[src/rtl/alu_pkg.sv]
// alu_pkg: shared definitions for the ALU and its two-port arbiter.
//   alu_op_t     - 5-bit ALU operation code
//   ALU_*        - legal operation codes
//   arb_state_t  - arbiter state machine encoding
package alu_pkg;

  typedef logic [4:0] alu_op_t;

  localparam alu_op_t ALU_LSL = 5'b10000;
  localparam alu_op_t ALU_LSR = 5'b10001;
  localparam alu_op_t ALU_AND = 5'b00000;
  localparam alu_op_t ALU_OR  = 5'b00001;
  localparam alu_op_t ALU_NOT = 5'b00010;
  localparam alu_op_t ALU_XOR = 5'b00011;
  localparam alu_op_t ALU_ADD = 5'b00100;
  localparam alu_op_t ALU_SUB = 5'b00101;

  typedef enum logic [1:0] {
    IDLE,
    EXEC,
    RESP
  } arb_state_t;

endpackage

[src/rtl/alu.sv]
// alu: purely combinational 8-bit datapath.
//   op     in  OPW    operation code
//   a, b   in  WIDTH  operands
//   result out WIDTH  result; all-ones for any code that is not decoded
module alu
  import alu_pkg::*;
#(
  parameter int unsigned WIDTH = 8,
  parameter int unsigned OPW   = 5
) (
  input  logic [OPW-1:0]   op,
  input  logic [WIDTH-1:0] a,
  input  logic [WIDTH-1:0] b,
  output logic [WIDTH-1:0] result
);

  always_comb begin
    result = '1;
    case (op)
      // Shift amount is the whole of b, so b >= WIDTH shifts everything out.
      ALU_LSL: result = a << b;
      ALU_LSR: result = a >> b;
      ALU_AND: result = a & b;
      ALU_OR:  result = a | b;
      // Logical not: 1 when a is zero.
      ALU_NOT: result = (a == '0) ? WIDTH'(1) : '0;
      ALU_XOR: result = a ^ b;
      ALU_ADD: result = a + b;
      ALU_SUB: result = a - b;
      default: result = '1;
    endcase
  end

endmodule

[src/rtl/rr_pick2.sv]
// rr_pick2: two-input round-robin picker, purely combinational.
//   valid0, valid1 in  requests from port 0 / port 1
//   last_grant     in  index of the port granted most recently
//   grant          out one-hot grant, bit N for port N (zero when no request)
module rr_pick2 (
  input  logic       valid0,
  input  logic       valid1,
  input  logic       last_grant,
  output logic [1:0] grant
);

  always_comb begin
    grant = 2'b00;
    if (valid0 && valid1) begin
      // Tie: favour the port that did not win last time.
      grant = last_grant ? 2'b01 : 2'b10;
    end else if (valid0) begin
      grant = 2'b01;
    end else if (valid1) begin
      grant = 2'b10;
    end
  end

endmodule

[src/rtl/alu_arbiter.sv]
// alu_arbiter: shares one alu between two requesters.
//   clk, rst_n                     clock, synchronous active-low reset
//   reqN_valid/ready/op/a/b (N=0,1) operation request handshake
//   rspN_valid/ready                result handshake
//   rspN_data/zero/err              registered result, zero flag, illegal-op flag
// One transaction in flight at a time: IDLE (accept) -> EXEC (compute) -> RESP (hold).
module alu_arbiter
  import alu_pkg::*;
#(
  parameter int unsigned WIDTH = 8,
  parameter int unsigned OPW   = 5
) (
  input  logic             clk,
  input  logic             rst_n,

  input  logic             req0_valid,
  output logic             req0_ready,
  input  logic [OPW-1:0]   req0_op,
  input  logic [WIDTH-1:0] req0_a,
  input  logic [WIDTH-1:0] req0_b,
  output logic             rsp0_valid,
  input  logic             rsp0_ready,
  output logic [WIDTH-1:0] rsp0_data,
  output logic             rsp0_zero,
  output logic             rsp0_err,

  input  logic             req1_valid,
  output logic             req1_ready,
  input  logic [OPW-1:0]   req1_op,
  input  logic [WIDTH-1:0] req1_a,
  input  logic [WIDTH-1:0] req1_b,
  output logic             rsp1_valid,
  input  logic             rsp1_ready,
  output logic [WIDTH-1:0] rsp1_data,
  output logic             rsp1_zero,
  output logic             rsp1_err
);

  arb_state_t       state_q, state_d;
  logic             last_grant_q, last_grant_d;
  logic             gnt_id_q, gnt_id_d;
  logic [OPW-1:0]   op_q, op_d;
  logic [WIDTH-1:0] a_q, a_d;
  logic [WIDTH-1:0] b_q, b_d;
  logic [WIDTH-1:0] data_q, data_d;
  logic             zero_q, zero_d;
  logic             err_q, err_d;

  logic [1:0]       grant;
  logic [WIDTH-1:0] alu_result;
  logic             op_legal;

  rr_pick2 u_rr_pick2 (
    .valid0     (req0_valid),
    .valid1     (req1_valid),
    .last_grant (last_grant_q),
    .grant      (grant)
  );

  alu #(
    .WIDTH (WIDTH),
    .OPW   (OPW)
  ) u_alu (
    .op     (op_q),
    .a      (a_q),
    .b      (b_q),
    .result (alu_result)
  );

  always_comb begin
    op_legal = 1'b0;
    case (op_q)
      ALU_LSL, ALU_LSR, ALU_AND, ALU_OR,
      ALU_NOT, ALU_XOR, ALU_ADD, ALU_SUB: op_legal = 1'b1;
      default:                            op_legal = 1'b0;
    endcase
  end

  always_comb begin
    state_d      = state_q;
    last_grant_d = last_grant_q;
    gnt_id_d     = gnt_id_q;
    op_d         = op_q;
    a_d          = a_q;
    b_d          = b_q;
    data_d       = data_q;
    zero_d       = zero_q;
    err_d        = err_q;
    req0_ready   = 1'b0;
    req1_ready   = 1'b0;
    rsp0_valid   = 1'b0;
    rsp1_valid   = 1'b0;

    unique case (state_q)
      IDLE: begin
        // Ready is the grant itself, so a nonzero grant is the handshake.
        req0_ready = grant[0];
        req1_ready = grant[1];
        if (grant != 2'b00) begin
          gnt_id_d     = grant[1];
          last_grant_d = grant[1];
          op_d         = grant[1] ? req1_op : req0_op;
          a_d          = grant[1] ? req1_a  : req0_a;
          b_d          = grant[1] ? req1_b  : req0_b;
          state_d      = EXEC;
        end
      end
      EXEC: begin
        data_d  = alu_result;
        zero_d  = (alu_result == '0);
        err_d   = ~op_legal;
        state_d = RESP;
      end
      RESP: begin
        rsp0_valid = ~gnt_id_q;
        rsp1_valid = gnt_id_q;
        if (gnt_id_q ? rsp1_ready : rsp0_ready) begin
          state_d = IDLE;
        end
      end
      default: state_d = IDLE;
    endcase
  end

  always_ff @(posedge clk) begin
    if (!rst_n) begin
      state_q      <= IDLE;
      // Port 0 wins the first tie after reset.
      last_grant_q <= 1'b1;
      gnt_id_q     <= 1'b0;
      op_q         <= '0;
      a_q          <= '0;
      b_q          <= '0;
      data_q       <= '0;
      zero_q       <= 1'b0;
      err_q        <= 1'b0;
    end else begin
      state_q      <= state_d;
      last_grant_q <= last_grant_d;
      gnt_id_q     <= gnt_id_d;
      op_q         <= op_d;
      a_q          <= a_d;
      b_q          <= b_d;
      data_q       <= data_d;
      zero_q       <= zero_d;
      err_q        <= err_d;
    end
  end

  assign rsp0_data = data_q;
  assign rsp0_zero = zero_q;
  assign rsp0_err  = err_q;
  assign rsp1_data = data_q;
  assign rsp1_zero = zero_q;
  assign rsp1_err  = err_q;

endmodule

[config.mk]
export PLATFORM = ihp-sg13g2
export DESIGN_NAME = alu_arbiter
export DESIGN_NICKNAME = d
export VERILOG_FILES = /design/src/rtl/alu_pkg.sv /design/src/rtl/alu.sv /design/src/rtl/rr_pick2.sv /design/src/rtl/alu_arbiter.sv
export SDC_FILE = /design/constraint.sdc
export NUM_CORES = 1
export LEC_CHECK = 0
export BUFFER_PORTS_ARGS = -buffer_cell sg13g2_buf_2
export CORE_UTILIZATION = 38
export DETAILED_ROUTE_END_ITERATION = 10
export REMOVE_ABC_BUFFERS = 1
export SETUP_SLACK_MARGIN = 0.05
export SLEW_MARGIN = 20
export SYNTH_ARGS = -nofsm -noshare
export SYNTH_HDL_FRONTEND = slang
export SYNTH_SLANG_ARGS = --single-unit
[constraint.sdc]
create_clock -name clk -period 2.2 [get_ports clk]
set_input_delay 0.11 -clock clk [delete_from_list [all_inputs] [get_ports clk]]
set_output_delay 0.11 -clock clk [all_outputs]
set_load 0.1 [all_outputs]
==> results.toml <==
[power_and_ir_drop]
ir_worst_vdd_v = 0.008459
total_power_mw = 2.248
power_leakage_nw = 562.4
power.density_nw_per_um2 = 308.8

[synthesis]
synth-xor-area-share_pct = 3.014
synth_ff_type = "dfrbpq_1"
synthDistinctLibCells = 39
synth_seq_cells = 36
seq_area_frac_synth_pct = 28.17
synth_comb_area_leader = "simple AND/OR/NAND/NOR gates"
yosys.area.top_type_share_pct = 28.17
synthCells = 497
syn_area_um2 = 6261
yosys.area.top_type = "dfrbpq_1"
syn_avg_cell_area_um2 = 12.60
synth_compound_area_share_pct = 23.41
ys_warn_count = 1
synth-simple-area-share_pct = 30.60
synth.area.top_cells = "dfrbpq_1 28%, o21ai_1 8.0%, a21oi_1 7.0%, buf_1 6.3%, and2_1 5.4%"
muxShareOfSynthArea_pct = 4.434

[routing]
wl_per_cell_um = 23.10
drt_iter0_drc = 324
first_pass_iters = 4
ant_nets = 0
viasPerCell = 5.997
drc = 0
vias = 3742
drt_wl_total_mm = 14.42

[worst_setup_path]
worstPathArrival_ns = 2.09
crit_required_ns = 2.29
cp-start-kind = "flip-flop"
cp_max_fo = 7
r2r_setup_slack_ns = 0.20
reg2reg_to = "rsp0_zero"
ff2ff_path_depth = 11
worst_setup_path_end_kind = "flip-flop"
path_class = "flip-flop to flip-flop"
r2r_start = "op_q[3]"
crit_path_end = "rsp0_zero"
crit_start = "op_q[3]"

[global_routing]
grt-ovfl-total = 0
gr-usage-metal4_pct = 0
antenna_found_initial = 0
grtUsagemetal2_pct = 18.80
grt_max_degree = 9
grt_pass1_vias = 3642
gr-usage-all-layers_pct = 7.324
grt_pass1_wl_mm = 22.63
use_metal3_pct = 11.30
busiest_layer = "Metal2"

[floorplanning]
dieArea_um2 = 26690
ios = 72
core-area_um2 = 15930
die_y_um = 163.4
fp-row-count = 33
tapCellCount = 0
dieWidth_um = 163.4
start_util_pct = 39.31

[sta]
setup_slack_ns = 0.2000
tightest_slew_ns = 0.4684
drv_slew = 0
post-route-period-util_pct = 90.91
hold_violations = 0
fin_worst_skew_ns = 0.007950
whs_ns = 0.1417
relSlewSlack_pct = 81.32
rsz0062_at_grt = "no"
finalCriticalPeriod_ns = 2.000
fmax_mhz = 500.0
drv_fanout = 0
final-setup-viol-count = 0
fin_setup_tns_ns = 0

[placed_design]
place_hpwl_mm = 11.88
portBuffers = 71
dp_cells = 603
dp_slack_ns = 0.1198
place_congestion = 0.4927
place_area_um2 = 7045

[clock_network]
numCtsBuffers = 9
cts_tree = "built"
clockBufferDepth = 2
cts.sinks = 36
cts_root_buffer = "buf_4"
clock_latency_ns = 0.23
cts_max_level = 3
clk_pin_slew_ns = 0.04

[finish]
diodes = 0
final_cells = 624
final_util_pct = 45.72
finalNetCount = 670
layout-drive-gt1-share_pct = 16.03
fin_area_um2 = 7281
most-common-layout-cells = "77 x buf_2, 62 x buf_1, 55 x o21ai_1"
mostFrequentLayoutCell = "buf_2"
area_delta_synth_final_pct = 16.29

[worst_hold_path]
min_path_type = "input pin to flip-flop"

[run]
maxCapViolCount = 0

[outcome]
status = "complete, no violations"
-- power breakdown --
part	total [mW]	internal (mW)	switching, mW
clock	0.313	0.155	0.157
combinational	0.912	0.346	0.566
sequential	1.02	0.971	0.0526
total	2.25	1.47	0.776
-- how the worst min path moves through the flow --
stage	from	to	slack (ns)	cells past startpoint
floorplan	rst_n	op_legal	0.18	1
global placement	rsp0_zero	rsp0_zero	0.29	2
detailed placement	rsp0_zero	rsp0_zero	0.32	2
CTS	rst_n	rsp0_data[5]	0.13	2
global route	rst_n	rsp0_data[5]	0.13	2
finish	rst_n	rsp0_data[4]	0.14	2
-- routing by layer --
layer | wire (um) | up-vias
Metal1 | - | 1957
Metal3 | 6057 | 136
Metal4 | 611 | 5
Metal2 | 7673 | 1644
Metal5 | 75 | -
-- registers in the layout, indices dropped and copies added (netlist names) --
register / count
state_q: 2
b_q: 8
gnt_id_q: 1
rsp0_err: 1
a_q: 8
rsp0_zero: 1
op_legal: 1
op_q: 5
last_grant_q: 1
rsp0_data: 8
-- cell usage after synthesis (8+ instances only) --
cell / number
a21o_1: 9
a21oi_1: 48
a221oi_1: 17
a22oi_1: 13
and2_1: 37
buf_1: 54
dfrbpq_1: 36
inv_1: 13
mux2_1: 9
nand2_1: 41
nand2b_1: 8
nand3_1: 16
nor2_1: 39
nor2b_1: 33
nor3_1: 10
nor4_1: 9
o21ai_1: 55
xnor2_1: 11
-- worst max-delay path, stage by stage, from the launching register on --
cell and delay (ns):
dfrbpq_2 0.19, nor2_2 0.07, nand4_1 0.21, a221oi_1 0.26, nand4_1 0.19, a221oi_1 0.17, buf_2 0.15, a21oi_2 0.08
a22oi_1 0.12, mux2_1 0.19, or3_1 0.15, o21ai_1 0.08
-- kinds of logic (layout without fill, tap and decap cells) --
kind of cell    count (synthesis)  count (layout)
compound gates                144             144
buf+inv                        75             167
xor+xnor                       13              13
simple gates                  216             216
other cells                     1              36
flops                          36              36
mux                            12              12
-- repair_timing --
item                       CTS  global route
hold buffers                 0             0
setup endpoints to repair    0             3
setup buffers                0             8
resized for setup            0             8
hold endpoints to repair     0             0
-- cell type report --
cell class / instances / area, um^2
clock buffers: 9 / 130.6
repair buffers: 139 / 1149
fillers: 1051 / 8646
inverters: 15 / 88.91
flip-flops and latches: 36 / 1771
tie cells: 36 / 261.3
multi-input cells: 385 / 3859
clock inverters: 4 / 21.77
Note: power is estimated with default switching activity, not from simulation.
